===== src/rtl/acc_pkg.sv =====
`default_nettype none
// ============================================================================
// acc_pkg : opcodes, FSM encoding and multiplier step count for accumulator_unit
// Revision: 1.0
// ============================================================================
package acc_pkg;

  localparam logic [3:0] OP_NOP  = 4'd0;
  localparam logic [3:0] OP_LDI  = 4'd1;
  localparam logic [3:0] OP_LDR  = 4'd2;
  localparam logic [3:0] OP_STR  = 4'd3;
  localparam logic [3:0] OP_ADD  = 4'd4;
  localparam logic [3:0] OP_SUB  = 4'd5;
  localparam logic [3:0] OP_AND  = 4'd6;
  localparam logic [3:0] OP_OR   = 4'd7;
  localparam logic [3:0] OP_XOR  = 4'd8;
  localparam logic [3:0] OP_ADDI = 4'd9;
  localparam logic [3:0] OP_SHL  = 4'd10;
  localparam logic [3:0] OP_SHR  = 4'd11;
  localparam logic [3:0] OP_MUL  = 4'd12;

  typedef enum logic [0:0] {
    ST_IDLE = 1'b0,
    ST_MUL  = 1'b1
  } state_e;

  localparam int MUL_STEPS = 8;

endpackage
`default_nettype wire


===== src/rtl/accumulator_unit_mul.sv =====
`default_nettype none
// ============================================================================
// shift_add_multiplier : unsigned W x W multiplier, one shift-add step per cycle
// Revision: 1.0
// ============================================================================
module shift_add_multiplier
  import acc_pkg::*;
#(
  parameter int W = MUL_STEPS
) (
  input  logic           clk,
  input  logic           rst_n,
  input  logic           start_i,
  input  logic [W-1:0]   a_i,
  input  logic [W-1:0]   b_i,
  output logic           busy_o,
  output logic           done_o,
  output logic [2*W-1:0] product_o
);

  localparam int CW = $clog2(W);

  logic [CW-1:0]  cnt_q;
  logic           busy_q;
  logic [2*W-1:0] mcand_q;
  logic [2*W-1:0] prod_q;
  logic [2*W-1:0] prod_d;
  logic [W-1:0]   mplier_q;

  assign prod_d = prod_q + (mplier_q[0] ? mcand_q : '0);

  always_ff @(posedge clk or negedge rst_n) begin
    if (!rst_n) begin
      cnt_q    <= '0;
      busy_q   <= 1'b0;
      mcand_q  <= '0;
      prod_q   <= '0;
      mplier_q <= '0;
    end else if (start_i) begin
      cnt_q    <= '0;
      busy_q   <= 1'b1;
      mcand_q  <= {{W{1'b0}}, a_i};
      prod_q   <= '0;
      mplier_q <= b_i;
    end else if (busy_q) begin
      prod_q   <= prod_d;
      mcand_q  <= mcand_q << 1;
      mplier_q <= mplier_q >> 1;
      cnt_q    <= cnt_q + 1'b1;
      if (cnt_q == CW'(W - 1)) begin
        busy_q <= 1'b0;
      end
    end
  end

  // The final partial sum is presented combinationally so the caller can
  // capture the full product on the same edge as the last step.
  assign busy_o    = busy_q;
  assign done_o    = busy_q && (cnt_q == CW'(W - 1));
  assign product_o = prod_d;

endmodule
`default_nettype wire


===== src/rtl/accumulator_unit.sv =====
`default_nettype none
// ============================================================================
// accumulator_unit : 8-bit accumulator stage with ALU, multi-cycle MUL,
// STR write-back and one-entry write-back forwarding.
// Revision: 1.0
// ============================================================================
module accumulator_unit
  import acc_pkg::*;
#(
  parameter int WORD_SIZE   = 8,
  parameter int INDEX_SIZE  = 4,
  parameter int OPCODE_SIZE = 4
) (
  input  logic                   clk,
  input  logic                   rst_n,
  input  logic                   op_valid,
  output logic                   op_ready,
  input  logic [OPCODE_SIZE-1:0] opcode,
  input  logic [INDEX_SIZE-1:0]  reg_index,
  input  logic [WORD_SIZE-1:0]   imm,
  output logic [INDEX_SIZE-1:0]  read_address,
  input  logic [WORD_SIZE-1:0]   operand,
  output logic                   write_enable,
  output logic [INDEX_SIZE-1:0]  write_address,
  output logic [WORD_SIZE-1:0]   write_data,
  output logic [WORD_SIZE-1:0]   acc,
  output logic                   zero,
  output logic                   carry
);

  state_e                  state_q;
  logic [WORD_SIZE-1:0]    acc_q;
  logic                    zero_q;
  logic                    carry_q;
  logic                    ready_q;
  logic                    we_q;
  logic [INDEX_SIZE-1:0]   waddr_q;
  logic [WORD_SIZE-1:0]    wdata_q;

  logic [WORD_SIZE-1:0]    src;
  logic [WORD_SIZE-1:0]    add_b;
  logic [WORD_SIZE:0]      sum;
  logic [WORD_SIZE:0]      diff;
  logic [WORD_SIZE-1:0]    acc_d;
  logic                    carry_d;
  logic                    acc_wr;
  logic                    accept;
  logic                    mul_start;
  logic                    mul_busy;
  logic                    mul_done;
  logic [2*WORD_SIZE-1:0]  mul_product;

  assign read_address = reg_index;
  assign accept       = op_valid && op_ready;
  assign mul_start    = accept && (opcode == OP_MUL);

  // A write pulse in flight has not reached the file yet, so bypass it.
  assign src   = (we_q && (waddr_q == reg_index)) ? wdata_q : operand;
  assign add_b = (opcode == OP_ADDI) ? imm : src;
  assign sum   = {1'b0, acc_q} + {1'b0, add_b};
  assign diff  = {1'b0, acc_q} - {1'b0, src};

  always_comb begin
    acc_d   = acc_q;
    carry_d = carry_q;
    acc_wr  = 1'b1;
    case (opcode)
      OP_LDI:          begin acc_d = imm;           carry_d = 1'b0; end
      OP_LDR:          begin acc_d = src;           carry_d = 1'b0; end
      OP_ADD, OP_ADDI: {carry_d, acc_d} = sum;
      OP_SUB:          {carry_d, acc_d} = diff;
      OP_AND:          begin acc_d = acc_q & src;   carry_d = 1'b0; end
      OP_OR:           begin acc_d = acc_q | src;   carry_d = 1'b0; end
      OP_XOR:          begin acc_d = acc_q ^ src;   carry_d = 1'b0; end
      OP_SHL:          {carry_d, acc_d} = {acc_q, 1'b0};
      OP_SHR:          {acc_d, carry_d} = {1'b0, acc_q};
      default:         acc_wr = 1'b0;
    endcase
  end

  shift_add_multiplier #(
    .W (WORD_SIZE)
  ) u_mul (
    .clk       (clk),
    .rst_n     (rst_n),
    .start_i   (mul_start),
    .a_i       (acc_q),
    .b_i       (src),
    .busy_o    (mul_busy),
    .done_o    (mul_done),
    .product_o (mul_product)
  );

  always_ff @(posedge clk or negedge rst_n) begin
    if (!rst_n) begin
      state_q <= ST_IDLE;
      acc_q   <= '0;
      zero_q  <= 1'b1;
      carry_q <= 1'b0;
      ready_q <= 1'b1;
      we_q    <= 1'b0;
      waddr_q <= '0;
      wdata_q <= '0;
    end else begin
      we_q <= 1'b0;
      case (state_q)
        ST_IDLE: begin
          if (accept) begin
            if (opcode == OP_STR) begin
              we_q    <= 1'b1;
              waddr_q <= reg_index;
              wdata_q <= acc_q;
            end else if (opcode == OP_MUL) begin
              state_q <= ST_MUL;
              ready_q <= 1'b0;
            end else if (acc_wr) begin
              acc_q   <= acc_d;
              carry_q <= carry_d;
              zero_q  <= (acc_d == '0);
            end
          end
        end
        ST_MUL: begin
          if (mul_done) begin
            acc_q   <= mul_product[WORD_SIZE-1:0];
            carry_q <= |mul_product[2*WORD_SIZE-1:WORD_SIZE];
            zero_q  <= (mul_product[WORD_SIZE-1:0] == '0);
            state_q <= ST_IDLE;
            ready_q <= 1'b1;
          end
        end
        default: begin
          state_q <= ST_IDLE;
          ready_q <= 1'b1;
        end
      endcase
    end
  end

  assign op_ready      = ready_q & ~mul_busy;
  assign write_enable  = we_q;
  assign write_address = waddr_q;
  assign write_data    = wdata_q;
  assign acc           = acc_q;
  assign zero          = zero_q;
  assign carry         = carry_q;

endmodule
`default_nettype wire


===== config.mk =====
export PLATFORM = asap7
export DESIGN_NAME = accumulator_unit
export DESIGN_NICKNAME = d
export VERILOG_FILES = /design/src/rtl/acc_pkg.sv /design/src/rtl/accumulator_unit_mul.sv /design/src/rtl/accumulator_unit.sv
export SDC_FILE = /design/constraint.sdc
export NUM_CORES = 1
export LEC_CHECK = 0
export BUFFER_PORTS_ARGS = -buffer_cell BUFx3_ASAP7_75t_R
export CAP_MARGIN = 20
export CORE_ASPECT_RATIO = 1.4
export CORE_UTILIZATION = 38
export CORNER = TC
export CTS_BUF_LIST = BUFx16f_ASAP7_75t_R
export DETAILED_ROUTE_END_ITERATION = 16
export PLACE_DENSITY = 0.65
export SETUP_SLACK_MARGIN = 20.0
export SKIP_CTS_REPAIR_TIMING = 1
export SLEW_MARGIN = 20
export SYNTH_ARGS = -nofsm -noshare
export SYNTH_HDL_FRONTEND = slang
export SYNTH_HIERARCHICAL = 1
export SYNTH_MINIMUM_KEEP_SIZE = 0
export SYNTH_SLANG_ARGS = --single-unit

===== constraint.sdc =====
# times in ps, capacitances in fF
create_clock -name clk -period 1710 [get_ports clk]
set_input_delay 427.5 -clock clk [delete_from_list [all_inputs] [get_ports clk]]
set_output_delay 427.5 -clock clk [all_outputs]
set_load 5 [all_outputs]

# Word-level counts from Yosys, hierarchy flattened
# Index checks and enable logic that the tools add are counted.
[totals] in_bits=27 out_inout_bits=28 wordCells=107 ff_bits=69
[op_classes] n_reduce_logical=15 muxes=48 add_sub_neg=4 n_eq_ne=21 n_bitwise=6
[ops] operator="two-way mux 16 bit" n=5
[ops] operator="two-way mux 8 bit" n=9
[ops] operator="case mux 8 bit (9 select lines)" n=1
[ops] operator="two-way mux 1 bit" n=25
[ops] operator="== test 4 bit, second input constant" n=5
[ops] operator="adder 16 bit" n=1
[ops] operator="== test 4 x 3 -> 1 bit, second input constant" n=4
[ops] operator="zero test 8 bit" n=2
[ops] operator="case mux 8 bit (2 select lines)" n=1
[ops] operator="inequality test 2 bit, second input constant" n=5
[ops] operator="OR reduction 10 bit" n=1
[ops] operator="adder 8 x 8 -> 9 bit" n=1
[ops] operator="subtractor 8 x 8 -> 9 bit" n=1
[ops] operator="bitwise AND 8 bit" n=1
[ops] operator="== test 4 x 2 -> 1 bit, second input constant" n=2
[ops] operator="bitwise OR 8 bit" n=1
[ops] operator="case mux 1 bit (2 select lines)" n=4
[ops] operator="OR reduction 8 bit" n=1
[ops] operator="bitwise XOR 8 bit" n=1
[ops] operator="two-way mux 3 bit" n=2
[ops] operator="inequality test 6 x 2 -> 1 bit, second input constant" n=1
[ops] operator="AND reduction 6 bit" n=1
[ops] operator="case mux 1 bit (5 select lines)" n=1
[ops] operator="AND reduction 5 bit" n=1
[ops] operator="other kinds (13)" n=17

# Depth between registers and ports, before layout
# Gate-level depths: netlist of run 1.
[logic_depth] depth_word=12 depth_mapped=18

# Cells and area by module
# The synthesis of run 1 kept the hierarchy.
[by_module_without_submodules] module="accumulator_unit" area_per_inst_um2=54.762 seq_area_each_um2=9.477 cells_each=469 n_inst=1
[by_module_without_submodules] module="shift_add_multiplier" area_per_inst_um2=54.281 seq_area_each_um2=16.680 cells_each=418 n_inst=1

# Worst setup path before layout of run 1
# Ideal clock, no wire load.
[synth_timing] path_kind="input to register" start="in reg_index[3]" end="reg acc_q[6], in the netlist acc[6]" n_path_buf=1 required_ps=1682.7 arrival_ps=884.4 setup_slack_ps=798.2 cell_stages=17 cell_sequence="AO21x1 > OR3x1 > BUFx6f > AND3x1 > OR5x1 > INVx1 > FAx1 > NAND2x1 > OA21x2 > OA31x2 > OAI22x1 > OA211x2 > NOR2x1 > XNOR2x2 > AO221x1 > OA211x2 > AOI21x1"
[synth_between] elab_chain_cells=11 elab_cells_between_ends=15
[synth_rtl] element="start: declaration" line_no="accumulator_unit.sv:19" rtl="input logic [INDEX_SIZE-1:0] reg_index,"
[synth_rtl] element="== test 4 bit *" line_no="accumulator_unit.sv:58" rtl="assign src = (we_q && (waddr_q == reg_index)) ? wdata_q : operand;"
[synth_rtl] element="logical AND 1 bit *" line_no="accumulator_unit.sv:58"
[synth_rtl] element="two-way mux 8 bit *" line_no="accumulator_unit.sv:58"
[synth_rtl] element="two-way mux 8 bit" line_no="accumulator_unit.sv:59" rtl="assign add_b = (opcode == OP_ADDI) ? imm : src;"
[synth_rtl] element="adder 8 x 8 -> 9 bit" line_no="accumulator_unit.sv:60" rtl="assign sum = {1'b0, acc_q} + {1'b0, add_b};"
[synth_rtl] element="case mux 8 bit (9 select lines) *" line_no="accumulator_unit.sv:67" rtl="case (opcode)"
[synth_rtl] element="two-way mux 8 bit *" line_no="accumulator_unit.sv:116" rtl="end else if (acc_wr) begin"
[synth_rtl] element="two-way mux 8 bit *" line_no="accumulator_unit.sv:113" rtl="end else if (opcode == OP_MUL) begin"
[synth_rtl] element="two-way mux 8 bit *" line_no="accumulator_unit.sv:109" rtl="if (opcode == OP_STR) begin"
[synth_rtl] element="two-way mux 8 bit *" line_no="accumulator_unit.sv:108" rtl="if (accept) begin"
[synth_rtl] element="case mux 8 bit (2 select lines) *" line_no="accumulator_unit.sv:106" rtl="case (state_q)"
[synth_rtl] element="end signal: assignment" line_no="accumulator_unit.sv:125" rtl="acc_q <= mul_product[WORD_SIZE-1:0];"
[synth_rtl] element="end: declaration" line_no="accumulator_unit.sv:32" rtl="logic [WORD_SIZE-1:0] acc_q;"
# Every way passes the cells marked *; elsewhere a longest branch is shown, timed or not. The select of a mux whose other input is x is not followed.
# A chain may end at the register's enable or synchronous reset.

# Final worst setup path of run 1
[layout_timing] start="in opcode[0]" end="reg acc_q[6], in the netlist acc[6]"
[layout_between] elab_chain_cells=9 elab_cells_between_ends=27
[layout_rtl] element="start: declaration" line_no="accumulator_unit.sv:18" rtl="input logic [OPCODE_SIZE-1:0] opcode,"
[layout_rtl] element="== test 4 bit" line_no="accumulator_unit.sv:59, accumulator_unit.sv:67"
[layout_rtl] element="two-way mux 8 bit" line_no="accumulator_unit.sv:59"
[layout_rtl] element="adder 8 x 8 -> 9 bit" line_no="accumulator_unit.sv:60"
[layout_rtl] element="case mux 8 bit (9 select lines)" line_no="accumulator_unit.sv:67"
[layout_rtl] element="two-way mux 8 bit" line_no="accumulator_unit.sv:116"
[layout_rtl] element="two-way mux 8 bit" line_no="accumulator_unit.sv:113"
[layout_rtl] element="two-way mux 8 bit" line_no="accumulator_unit.sv:109"
[layout_rtl] element="two-way mux 8 bit" line_no="accumulator_unit.sv:108"
[layout_rtl] element="case mux 8 bit (2 select lines)" line_no="accumulator_unit.sv:106"
# Parallel ways exist; a longest one is shown, timed or not. The select of a mux whose other input is x is not followed.

==> results of run 1 <==
worst max-delay path: cells and delay by family:
family / cells / cell delay (ps)
AND/OR/NAND/NOR: 5 / 204
AO/OA/AOI/OAI: 7 / 193
buffers and inverters: 3 / 69
XOR/XNOR: 1 / 38
adder cells (fa/ha/maj): 1 / 34
worst min-delay path by stage:
stage | start | to | slack, ps | cells after the start
floorplan | ready_q$_DFFE_PN1P_ | ready_q$_DFFE_PN1P_ | 60 | 1
global placement | ready_q$_DFFE_PN1P_ | ready_q$_DFFE_PN1P_ | 62 | 1
detailed placement | ready_q$_DFFE_PN1P_ | ready_q$_DFFE_PN1P_ | 62 | 1
CTS | ready_q$_DFFE_PN1P_ | ready_q$_DFFE_PN1P_ | 63 | 1
global route | ready_q$_DFFE_PN1P_ | ready_q$_DFFE_PN1P_ | 64 | 1
finish | ready_q$_DFFE_PN1P_ | ready_q$_DFFE_PN1P_ | 63 | 1
logic make-up (layout without fill, tap and decap cells):
group / Yosys count / after routing
other: 2 / 69
AND/OR/NAND/NOR: 304 / 304
adder cells (fa/ha/maj): 22 / 22
buffers and inverters: 160 / 163
flip-flops: 69 / 69
AO/OA/AOI/OAI: 280 / 280
XOR/XNOR: 50 / 50
registers in the layout (all words and copies together), names as in the netlist:
register / cells
u_mul/mcand_q: 16
u_mul/prod_q: 16
acc: 8
u_mul/mplier_q: 8
write_data: 8
write_address: 4
u_mul/cnt_q: 3
carry: 1
ready_q: 1
state_q: 1
u_mul/busy_o: 1
write_enable: 1
zero: 1
layer usage:
metal  vias to the layer above  track usage  share of wire
M7                           -            0              0
M6                           0            0              0
M5                           0       0.0138          0.011
M4                          27       0.0178          0.072
M3                         432        0.213           0.58
M2                        4895        0.179           0.34
M1                        3216            -              -
area by class of cell:
| type | count | area [sq um] | area share |
|---|---|---|---|
| Multi-Input combinational cell | 656 | 73.1 | 0.615 |
| Sequential cell | 69 | 26.2 | 0.220 |
| Timing Repair Buffer | 59 | 5.16 | 0.0434 |
| Tap cell | 146 | 4.26 | 0.0358 |
| Inverter | 88 | 3.97 | 0.0333 |
| Tie cell | 69 | 3.02 | 0.0254 |
| Clock buffer | 9 | 2.89 | 0.0243 |
| Clock inverter | 7 | 0.408 | 0.00343 |
cell usage after synthesis (8+ instances only):
| cell | n | share of area |
|---|---|---|
| INVx1_ASAP7_75t_R | 82 | 0.033 |
| DFFASRHQNx1_ASAP7_75t_R | 69 | 0.24 |
| NAND2x1_ASAP7_75t_R | 63 | 0.051 |
| AO21x1_ASAP7_75t_R | 61 | 0.049 |
| BUFx2_ASAP7_75t_R | 60 | 0.040 |
| OA21x2_ASAP7_75t_R | 55 | 0.051 |
| OA211x2_ASAP7_75t_R | 48 | 0.051 |
| OR3x1_ASAP7_75t_R | 47 | 0.038 |
| AND2x2_ASAP7_75t_R | 40 | 0.032 |
| AND3x1_ASAP7_75t_R | 40 | 0.032 |
| XNOR2x2_ASAP7_75t_R | 36 | 0.053 |
| NOR2x1_ASAP7_75t_R | 33 | 0.026 |
| OAI21x1_ASAP7_75t_R | 24 | 0.026 |
| OR4x1_ASAP7_75t_R | 24 | 0.022 |
| OR2x2_ASAP7_75t_R | 20 | 0.016 |
| MAJx2_ASAP7_75t_R | 19 | 0.023 |
| AOI21x1_ASAP7_75t_R | 18 | 0.019 |
| AND4x1_ASAP7_75t_R | 14 | 0.013 |
| AO221x1_ASAP7_75t_R | 11 | 0.015 |
| XOR2x2_ASAP7_75t_R | 9 | 0.013 |
| OA22x2_ASAP7_75t_R | 8 | 0.011 |
| OAI22x1_ASAP7_75t_R | 8 | 0.011 |
report_power, final:
| group | total [mW] | internal [mW] | leakage (nW) | switching, mW |
|---|---|---|---|---|
| clock network | 0.0594 | 0.0370 | 4.96 | 0.0224 |
| logic | 0.346 | 0.177 | 67.7 | 0.169 |
| registers | 0.123 | 0.0806 | 12.2 | 0.0427 |
stage by stage:
step | setup slack, ps | instances | utilization
after global placement | 722 | 1087 | 0.412
after global routing | 755 | 1103 | 0.424
final | 761 | 1103 | 0.424
after CTS | 772 | 1103 | 0.424
after floorplan | 798 | 954 | -
after detailed placement | 716 | 1087 | 0.412
==> run summary, run 1 <==
## Logic synthesis
• parity-gate share of the synthesized area counting xor and xnor cells: 0.0742
• summed instance area of the synthesized netlist: 109 sq um
• Mapped Avg Cell Area: 0.123 sq um
• synthesized flop and latch total: 69
• dominant combinational cell family by area after synthesis: compound AO/OA/AOI/OAI gates
• synthesized netlist cell count: 887
• top_reg_cell synth: DFFASRHQNx1_ASAP7_75t_R
• number of different library cells in the post-synthesis netlist: 52
• adder and majority gate portion of the synthesized area: 0.0285
• async set-or-reset flop fraction in the synthesized netlist: 1.00
• simple-gate portion of the synthesized area: 0.259
• part of the Yosys area used for sequential elements: 0.240
• synthesized-area fraction occupied by ao, oa, aoi and oai cells: 0.309
• count of yosys warnings during synthesis: 33

## Layout
• ratio of cells with drive above 1 in the final layout: 0.363
• Area growth, synth to finish: 9.13%
• Final #Nets: 982
• most common cell after layout, fill and taps aside: INVx1_ASAP7_75t_R
• commonest cells after routing, fill and taps aside: 84 x INVx1_ASAP7_75t_R, 69 x DFFASRHQNx1_ASAP7_75t_R, 69 x TIEHIx1_ASAP7_75t_R
• fillers: 1463
• Non-Filler Cell Area, Final: 119 sq um
• antenna fix cells: 0

## Detailed routing
• count of routing violations after the opening detailed-route iteration: 232
• routed length on M2: 900 um
• Detail Route M3 WL: 1540 um
• DRC violation count after routing: 0
• post-route ant nets: 0
• M4 routed wirelength: 190 um
• Routed Wire Length: 2660 um
• ratio of routed vias to standard cells: 7.77
• Initial DRT Pass Iterations: 4
• average detailed-routed wire length per instance: 2.41 um
• via count: 8570

## Setup path
• worst path arrival time: 975 ps
• required time of the critical path: 1736 ps
• Setup crit start kind: input pin
• maximum cell stage delay along the critical path: 75 ps
• Worst Setup Path Type: in -> reg
• startpoint of the most critical register-to-register path: write_address[3]$_DFFE_PN0P_
• Reg2Reg Setup Slack: 1081 ps
• endpoint of the most critical register-to-register path: acc[6]$_DFFE_PN0P_
• R2R cell count: 16
• capturing element of the worst setup path: acc[6]$_DFFE_PN0P_
• Worst setup startpoint: opcode[0]
• maximum fanout encountered on the critical timing path: 14
• cell chain of the critical path: BUFx3 -> INVx1 -> OR4x2 -> AND3x1 -> OR5x1 -> INVx1 -> FAx1 -> NAND2x1 -> OA21x2 -> OA31x2 -> OAI22x1 -> OA211x2 -> NOR2x1 -> XNOR2x2 -> AO221x1 -> OA211x2 -> AOI21x1
• Max stage delay cell, worst path: OR4x2_ASAP7_75t_R
• type of destination of the critical path: register

## Clocking
• clock insertion delay at the later pin of the skew report: 51 ps
• CTS sink cnt: 69
• deepest clock path buffer count: 2
• deepest level of the CTS H-tree: 3
• root buffer cell: BUFx16f_ASAP7_75t_R
• clock transition at the registers of the reported paths: 11 ps
• TritonCTS clock tree: done
• TritonCTS buffer count: 9

## STA
• worst clock skew on the final layout: 5.09 ps
• Slew Limit Headroom: 0.364
• sum of negative setup slack: 0 ps
• unrepaired setup endpoints after global routing: no
• achievable clock frequency: 1.05 GHz
• Worst-Margin Slew: 203 ps
• Fin. Hold Viols: 0
• shortest period the worst path allows: 949 ps
• worst-case hold slack: 62.9 ps
• Period Utilization, post-route: 0.555
• number of pins exceeding their max-slew limit in the final report: 0
• number of failing setup endpoints in the final timing report: 0

## Outcome
• result of the run: finished clean

## Die
• I/O pins: 55
• Die Width: 16.3 um
• count of standard-cell rows: 73
• Die ar.: 360 sq um
• starting density of the core: 0.388
• core region area: 281 sq um
• die outline height: 22.0 um

## Global routing
• pin count of the biggest net entering global routing: 58
• first-pass GRT wire length: 4080 um
• number of global-route vias before repair: 7694
• overflow left after global routing: 0
• aggregate global-route resource usage: 0.0888

## Placed design
• count of buffers inserted at the top-level ports: 54
• Placed Area: 116 sq um
• DP Wirelength: 2010 um
• Final Wtd Congestion: 0.577

## Power and ir drop
• Peak VDD IR: 1230 uV
• post-route total power: 0.529 mW
• PD cells: 4440 nW/um^2
• cell leakage power: 84.8 nW

## Worst hold path
• class of the worst hold path: reg -> reg

## Job
• reported max-cap violation count: 0

(Power assumes the default switching activity.)
==> run 2, diff against run 1 <==
--- a/config.mk
+++ b/config.mk
@@ -12,7 +12,7 @@
 export CORNER = TC
 export CTS_BUF_LIST = BUFx16f_ASAP7_75t_R
 export DETAILED_ROUTE_END_ITERATION = 16
-export PLACE_DENSITY = 0.65
+export PLACE_DENSITY = 0.67
 export SETUP_SLACK_MARGIN = 20.0
 export SKIP_CTS_REPAIR_TIMING = 1
 export SLEW_MARGIN = 20
==> constraint.sdc (replaced) <==
# times in ps, capacitances in fF
create_clock -name clk -period 850 [get_ports clk]
set_input_delay 212.5 -clock clk [delete_from_list [all_inputs] [get_ports clk]]
set_output_delay 212.5 -clock clk [all_outputs]
set_load 5 [all_outputs]
==> run 2 against run 1 <==
Effect of this change:
- core utilization up 0.052 points
- critical path type unchanged
- global-route usage down 0.077 points
- non-clock buffer count increased by 3
- setup slack worse by 650 ps
- clock power is 99% higher
- largest power group unchanged
- highest routed layer unchanged
- total power rose by 100%
- wire length is 0.98% lower
- count of clock-buffer cells in the layout stayed put
- first-iteration DRC count down 8.2%
==> run summary, run 2 (synthesized netlist as in run 1, its figures left out) <==
## Die
• I/O pins: 55, unchanged
• starting density of the core: 0.388, unchanged
• count of standard-cell rows: 73, unchanged
• Die Width: 16.3 um, unchanged
• die outline height: 22.0 um, unchanged
• Die ar.: 360 sq um, unchanged
• core region area: 281 sq um, unchanged

## Setup path
• required time of the critical path: 874 ps, -862 ps
• cell chain of the critical path: BUFx3 -> INVx1 -> OR4x2 -> AND4x1 -> OR5x1 -> INVx1 -> FAx1 -> NAND2x1 -> OA21x2 -> OA31x2 -> OAI22x1 -> OA211x2 -> NOR2x1 -> XNOR2x2 -> AO221x1 -> OA211x2 -> AOI21x1
• total stage count of the critical path: 17, unchanged
• Worst setup startpoint: opcode[0]
• Worst Setup Path Type: in -> reg
• maximum fanout encountered on the critical timing path: 14, unchanged
• endpoint of the most critical register-to-register path: carry$_DFFE_PN0P_
• CP delay by family, top: simple AND/OR/NAND/NOR gates
• startpoint of the most critical register-to-register path: u_mul/mplier_q[0]$_DFFE_PN0P_
• Setup crit start kind: input pin
• type of destination of the critical path: register
• capturing element of the worst setup path: acc[6]$_DFFE_PN0P_
• Reg2Reg Setup Slack: 251 ps, -830 ps
• maximum cell stage delay along the critical path: 75 ps, about the same
• worst path arrival time: 760 ps, -215 ps
• Max stage delay cell, worst path: OR4x2_ASAP7_75t_R
• number of buffer and inverter stages on the critical path: 3, unchanged
• R2R cell count: 13, -3

## Worst hold path
• class of the worst hold path: reg -> reg

## Global routing
• aggregate global-route resource usage: 0.0881, -0.000765
• first-pass GRT wire length: 4060 um, -0.66%
• number of global-route vias before repair: 7835, +1.8%
• overflow left after global routing: 0, unchanged
• pin count of the biggest net entering global routing: 57, -1.7%

## Power and ir drop
• PD cells: 8900 nW/um^2, +100%
• cell leakage power: 85.2 nW, +0.47%
• Peak VDD IR: 2410 uV, +96%

## Clocking
• clock transition at the registers of the reported paths: 11 ps, about the same
• clock insertion delay at the later pin of the skew report: 49 ps, about the same
• deepest clock path buffer count: 2, unchanged
• TritonCTS buffer count: 9, unchanged
• TritonCTS clock tree: done
• deepest level of the CTS H-tree: 3, unchanged
• CTS sink cnt: 69, unchanged
• root buffer cell: BUFx16f_ASAP7_75t_R

## Layout
• ratio of cells with drive above 1 in the final layout: 0.364, +0.00171
• most common cell after layout, fill and taps aside: INVx1_ASAP7_75t_R
• sequential standard cell area: 26.2 sq um, unchanged
• Non-Filler Cell Area, Final: 119 sq um, +0.12%
• commonest cells after routing, fill and taps aside: 83 x INVx1_ASAP7_75t_R, 69 x DFFASRHQNx1_ASAP7_75t_R, 69 x TIEHIx1_ASAP7_75t_R
• Final #Nets: 985, +0.31%
• leading registers by flop count: u_mul/mcand_q x16, u_mul/prod_q x16
• fillers: 1428, -2.4%
• antenna fix cells: 0, unchanged
• multi-input gate area in the final layout: 73.1 sq um, unchanged
• Area growth, synth to finish: 9.27%

## STA
• shortest period the worst path allows: 736 ps
• Fin. Hold Viols: 0, unchanged
• sum of negative setup slack: 0 ps, unchanged
• Worst-Margin Slew: 195 ps, -8.01 ps
• achievable clock frequency: 1.36 GHz
• number of pins exceeding their max-slew limit in the final report: 0, unchanged
• Period Utilization, post-route: 0.866
• unrepaired setup endpoints after global routing: no
• number of failing setup endpoints in the final timing report: 0, unchanged
• Slew Limit Headroom: 0.389, +0.0250
• worst clock skew on the final layout: 3.70 ps, -1.39 ps
• final worst-path setup slack: 114 ps, -647 ps

## Detailed routing
• Routed Wire Length: 2630 um, -0.98%
• count of routing violations after the opening detailed-route iteration: 213, -8.2%
• ratio of routed vias to standard cells: 7.67, -1.3%
• average detailed-routed wire length per instance: 2.38 um, -1.1%
• DRC violation count after routing: 0, unchanged
• via count: 8466, -1.2%
• Initial DRT Pass Iterations: 4, unchanged
• post-route ant nets: 0, unchanged

## Placed design
• count of buffers inserted at the top-level ports: 54, unchanged
• Placed Area: 116 sq um, +0.23%
• worst slack, placed: 69.0 ps, -647 ps
• DP Wirelength: 1990 um, -1.0%
• Final Wtd Congestion: 0.589, +2.1%

## Outcome
• result of the run: finished clean

## Job
• reported max-cap violation count: 0, unchanged

run 2: report_power, final:
group	switching, mW	internal (mW)
Combinational	0.334	0.357
Sequential	0.0897	0.162
Clock	0.0441	0.0738
run 2: worst min path at each step:
stage	cells after the start	start	endpoint
after global placement	1	ready_q$_DFFE_PN1P_	ready_q$_DFFE_PN1P_
final	1	ready_q$_DFFE_PN1P_	ready_q$_DFFE_PN1P_
after CTS	1	ready_q$_DFFE_PN1P_	ready_q$_DFFE_PN1P_
after floorplan	1	ready_q$_DFFE_PN1P_	ready_q$_DFFE_PN1P_
after global routing	1	ready_q$_DFFE_PN1P_	ready_q$_DFFE_PN1P_
after detailed placement	1	ready_q$_DFFE_PN1P_	ready_q$_DFFE_PN1P_
run 2: worst reg2reg max path, stage by stage (launching register included):
cell and delay, ps:
DFFASRHQNx1_ASAP7_75t_R 130, OR3x1_ASAP7_75t_R 67, FAx1_ASAP7_75t_R 40, INVx1_ASAP7_75t_R 24
AO221x1_ASAP7_75t_R 42, AO32x1_ASAP7_75t_R 32, AND3x1_ASAP7_75t_R 28, OR3x1_ASAP7_75t_R 40
AND2x2_ASAP7_75t_R 25, XNOR2x2_ASAP7_75t_R 27, OR4x1_ASAP7_75t_R 36, OR4x1_ASAP7_75t_R 45
AND2x2_ASAP7_75t_R 25, AO32x1_ASAP7_75t_R 30
run 2: layout make-up:
type / instances / share of cell area
sequential: 69 / 0.220
tie: 69 / 0.0253
timing repair buffer: 62 / 0.0455
clock buffer: 9 / 0.0242
tap: 146 / 0.0357
clock inverter: 5 / 0.00245
inverter: 88 / 0.0333
multi-input combinational: 656 / 0.614
run 2: per-stage QoR:
stage | hold slack, ps | total power [mW] | std cells | utilization
global placement | 61.7 | 0.937 | 1090 | 0.413
CTS | 62.2 | 1.06 | 1104 | 0.424
floorplan | 59.9 | 0.861 | 954 | -
detailed placement | 61.8 | 0.939 | 1090 | 0.413
global route | 64.1 | 1.10 | 1104 | 0.424
finish | 62.8 | 1.06 | 1104 | 0.424
run 2: routing by layer:
layer / part of all wire / vias to the layer above / wire length, um / track usage
M2: 0.35 / 4804 / 910 / 0.176
M5: 0.013 / 0 / 35 / 0.0153
M7: 0 / - / 0 / 0
M3: 0.58 / 408 / 1510 / 0.210
M4: 0.065 / 36 / 170 / 0.0194
M1: - / 3218 / - / -
M6: 0 / 0 / 0 / 0
==> run 3, diff against run 2 <==
--- a/config.mk
+++ b/config.mk
@@ -7,12 +7,11 @@
 export LEC_CHECK = 0
 export BUFFER_PORTS_ARGS = -buffer_cell BUFx3_ASAP7_75t_R
 export CAP_MARGIN = 20
-export CORE_ASPECT_RATIO = 1.4
-export CORE_UTILIZATION = 38
+export CORE_UTILIZATION = 40
 export CORNER = TC
 export CTS_BUF_LIST = BUFx16f_ASAP7_75t_R
 export DETAILED_ROUTE_END_ITERATION = 16
-export PLACE_DENSITY = 0.67
+export PLACE_DENSITY = 0.7
 export SETUP_SLACK_MARGIN = 20.0
 export SKIP_CTS_REPAIR_TIMING = 1
 export SLEW_MARGIN = 20
==> run 3 against run 2 <==
Effect of this change:
- register-to-register slack gained 3 ps
- first-iteration DRC count grew 4.2%
- clock power increased by 3%
- largest cell class unchanged
- setup slack better by 3.8 ps
- clock skew is 2.8 ps higher
==> run summary, run 3 (synthesized netlist as in run 1, its figures left out) <==
## STA
• worst clock skew on the final layout: 6.49 ps, +2.79 ps
• number of pins exceeding their max-slew limit in the final report: 0, unchanged
• number of failing setup endpoints in the final timing report: 0, unchanged
• Slew Limit Headroom: 0.337, -0.0525
• achievable clock frequency: 1.37 GHz, +0.51%
• Fin. Hold Viols: 0, unchanged
• final worst-path setup slack: 118 ps, +3.77 ps
• shortest period the worst path allows: 732 ps, -3.77 ps
• Period Utilization, post-route: 0.861, -0.00443
• sum of negative setup slack: 0 ps, unchanged
• worst-case hold slack: 64.1 ps, +1.23 ps
• Worst-Margin Slew: 212 ps, +16.8 ps
• unrepaired setup endpoints after global routing: no

## Global routing
• overflow left after global routing: 0, unchanged
• first-pass GRT wire length: 4010 um, -1.0%
• number of global-route vias before repair: 7673, -2.1%
• aggregate global-route resource usage: 0.0901, +0.00201
• pin count of the biggest net entering global routing: 57, unchanged

## Power and ir drop
• PD cells: 8970 nW/um^2, +0.82%
• share of total power consumed by net switching: 0.441, +0.000543
• combinational cell fraction of total power: 0.653, +0.002
• Peak VDD IR: 4470 uV, +85%
• cell leakage power: 85.5 nW, +0.34%
• switching power: 0.470 mW, +0.49%
• internal power: 0.595 mW, +0.27%
• sequential share of power: 0.233, -0.004
• clock share of power: 0.114, +0.003

## Layout
• commonest cells after routing, fill and taps aside: 83 x INVx1_ASAP7_75t_R, 69 x DFFASRHQNx1_ASAP7_75t_R, 69 x TIEHIx1_ASAP7_75t_R
• antenna fix cells: 0, unchanged
• leading registers by flop count: u_mul/mcand_q x16, u_mul/prod_q x16
• utilization after layout: 0.445, +0.0205
• sequential standard cell area: 26.2 sq um, unchanged
• multi-input gate area in the final layout: 73.1 sq um, unchanged
• Final #Nets: 985, unchanged
• Area growth, synth to finish: 8.77%
• ratio of cells with drive above 1 in the final layout: 0.366, +0.00132
• non-filler cells in the finished layout: 1080, -2.2%
• fillers: 1413, -1.1%
• most common cell after layout, fill and taps aside: INVx1_ASAP7_75t_R

## Detailed routing
• Initial DRT Pass Iterations: 4, unchanged
• count of routing violations after the opening detailed-route iteration: 222, +4.2%
• ratio of routed vias to standard cells: 8.11, +5.7%
• DRC violation count after routing: 0, unchanged
• Routed Wire Length: 2570 um, -2.4%
• post-route ant nets: 0, unchanged
• average detailed-routed wire length per instance: 2.38 um, -0.23%
• via count: 8756, +3.4%

## Die
• count of standard-cell rows: 60, -18%
• Die Width: 18.5 um, +13%
• I/O pins: 55, unchanged
• Die ar.: 343 sq um, -4.7%
• core region area: 267 sq um, -5.0%
• die outline height: 18.5 um, -16%
• starting density of the core: 0.409, +0.0206

## Job
• reported max-cap violation count: 0, unchanged

## Setup path
• maximum fanout encountered on the critical timing path: 14, unchanged
• maximum cell stage delay along the critical path: 74 ps, about the same
• Setup crit start kind: input pin
• worst path arrival time: 754 ps, -5 ps
• Max stage delay cell, worst path: OR4x2_ASAP7_75t_R
• Worst Setup Path Type: in -> reg
• required time of the critical path: 872 ps, -2 ps
• type of destination of the critical path: register
• cell chain of the critical path: BUFx3 -> INVx1 -> OR4x2 -> AND4x1 -> OR5x1 -> INVx1 -> FAx1 -> NAND2x1 -> OA21x2 -> OA31x2 -> OAI22x1 -> OA211x2 -> NOR2x1 -> XNOR2x2 -> AO221x1 -> OA211x2 -> AOI21x1

## Worst hold path
• class of the worst hold path: reg -> reg

## Placed design
• DP Wirelength: 1880 um, -5.3%
• count of buffers inserted at the top-level ports: 54, unchanged
• worst slack, placed: 74.7 ps, +5.76 ps
• cell total after placement: 1064, -2.4%
• Final Wtd Congestion: 0.585, -0.73%

## Clocking
• root buffer cell: BUFx16f_ASAP7_75t_R
• deepest clock path buffer count: 2, unchanged
• deepest level of the CTS H-tree: 3, unchanged
• clock transition at the registers of the reported paths: 12 ps, about the same
• TritonCTS buffer count: 9, unchanged
• CTS sink cnt: 69, unchanged
• TritonCTS clock tree: done
• clock insertion delay at the later pin of the skew report: 50 ps, about the same

## Outcome
• result of the run: finished clean

-- run 3: through the flow --
stage	total power, mW	area [sq um]
after CTS	1.06	119
after floorplan	0.861	112
after detailed placement	0.937	115
after global placement	0.934	115
final	1.06	119
after global routing	1.10	119
-- run 3: layout make-up --
type / instances / share of cell area
clock buffer: 9 / 0.0243
tie: 69 / 0.0254
tap: 120 / 0.0295
timing repair buffer: 62 / 0.0457
clock inverter: 7 / 0.00430
multi-input combinational: 656 / 0.617
sequential: 69 / 0.221
inverter: 88 / 0.0334
-- run 3: power groups by stage --
stage | clock network, mW | registers, mW | logic (mW)
after detailed placement | 0 | 0.248 | 0.689
after global placement | 0 | 0.248 | 0.686
after global routing | 0.126 | 0.253 | 0.722
final | 0.122 | 0.248 | 0.695
after floorplan | 0 | 0.195 | 0.666
after CTS | 0.123 | 0.246 | 0.693
-- run 3: critical path: cells and delay by family --
family | cells | cell delay (ps)
and+or+nand+nor | 5 | 203
adders and majority gates | 1 | 34
AOI/OAI and AO/OA | 7 | 191
buffers and inverters | 3 | 69
xor gates and xnor gates | 1 | 39
-- run 3: worst paths after layout --
| path | start | endpoint | depth (start not counted) | slack [ps] |
|---|---|---|---|---|
| worst max register to register | write_address[3]$_DFFE_PN0P_ | acc[6]$_DFFE_PN0P_ | 16 | 254 |
| worst max-delay path | opcode[0] | acc[6]$_DFFE_PN0P_ | 17 | 118 |
| max in group asynchronous | rst_n | zero$_DFFE_PN1P_ | 2 | 540 |
| worst min-delay path | ready_q$_DFFE_PN1P_ | ready_q$_DFFE_PN1P_ | 1 | 64 |
| min in group asynchronous | rst_n | u_mul/prod_q[9]$_DFFE_PN0P_ | 1 | 165 |
| worst min register to register | ready_q$_DFFE_PN1P_ | ready_q$_DFFE_PN1P_ | 1 | 64 |
-- run 3: per-layer routing --
metal / global-route usage / up-vias / wire (um)
M1: - / 3222 / -
M2: 0.217 / 4944 / 1020
M3: 0.179 / 554 / 1260
M4: 0.0259 / 36 / 256
M5: 0.0164 / 0 / 38
M6: 0 / 0 / 0
M7: 0 / - / 0
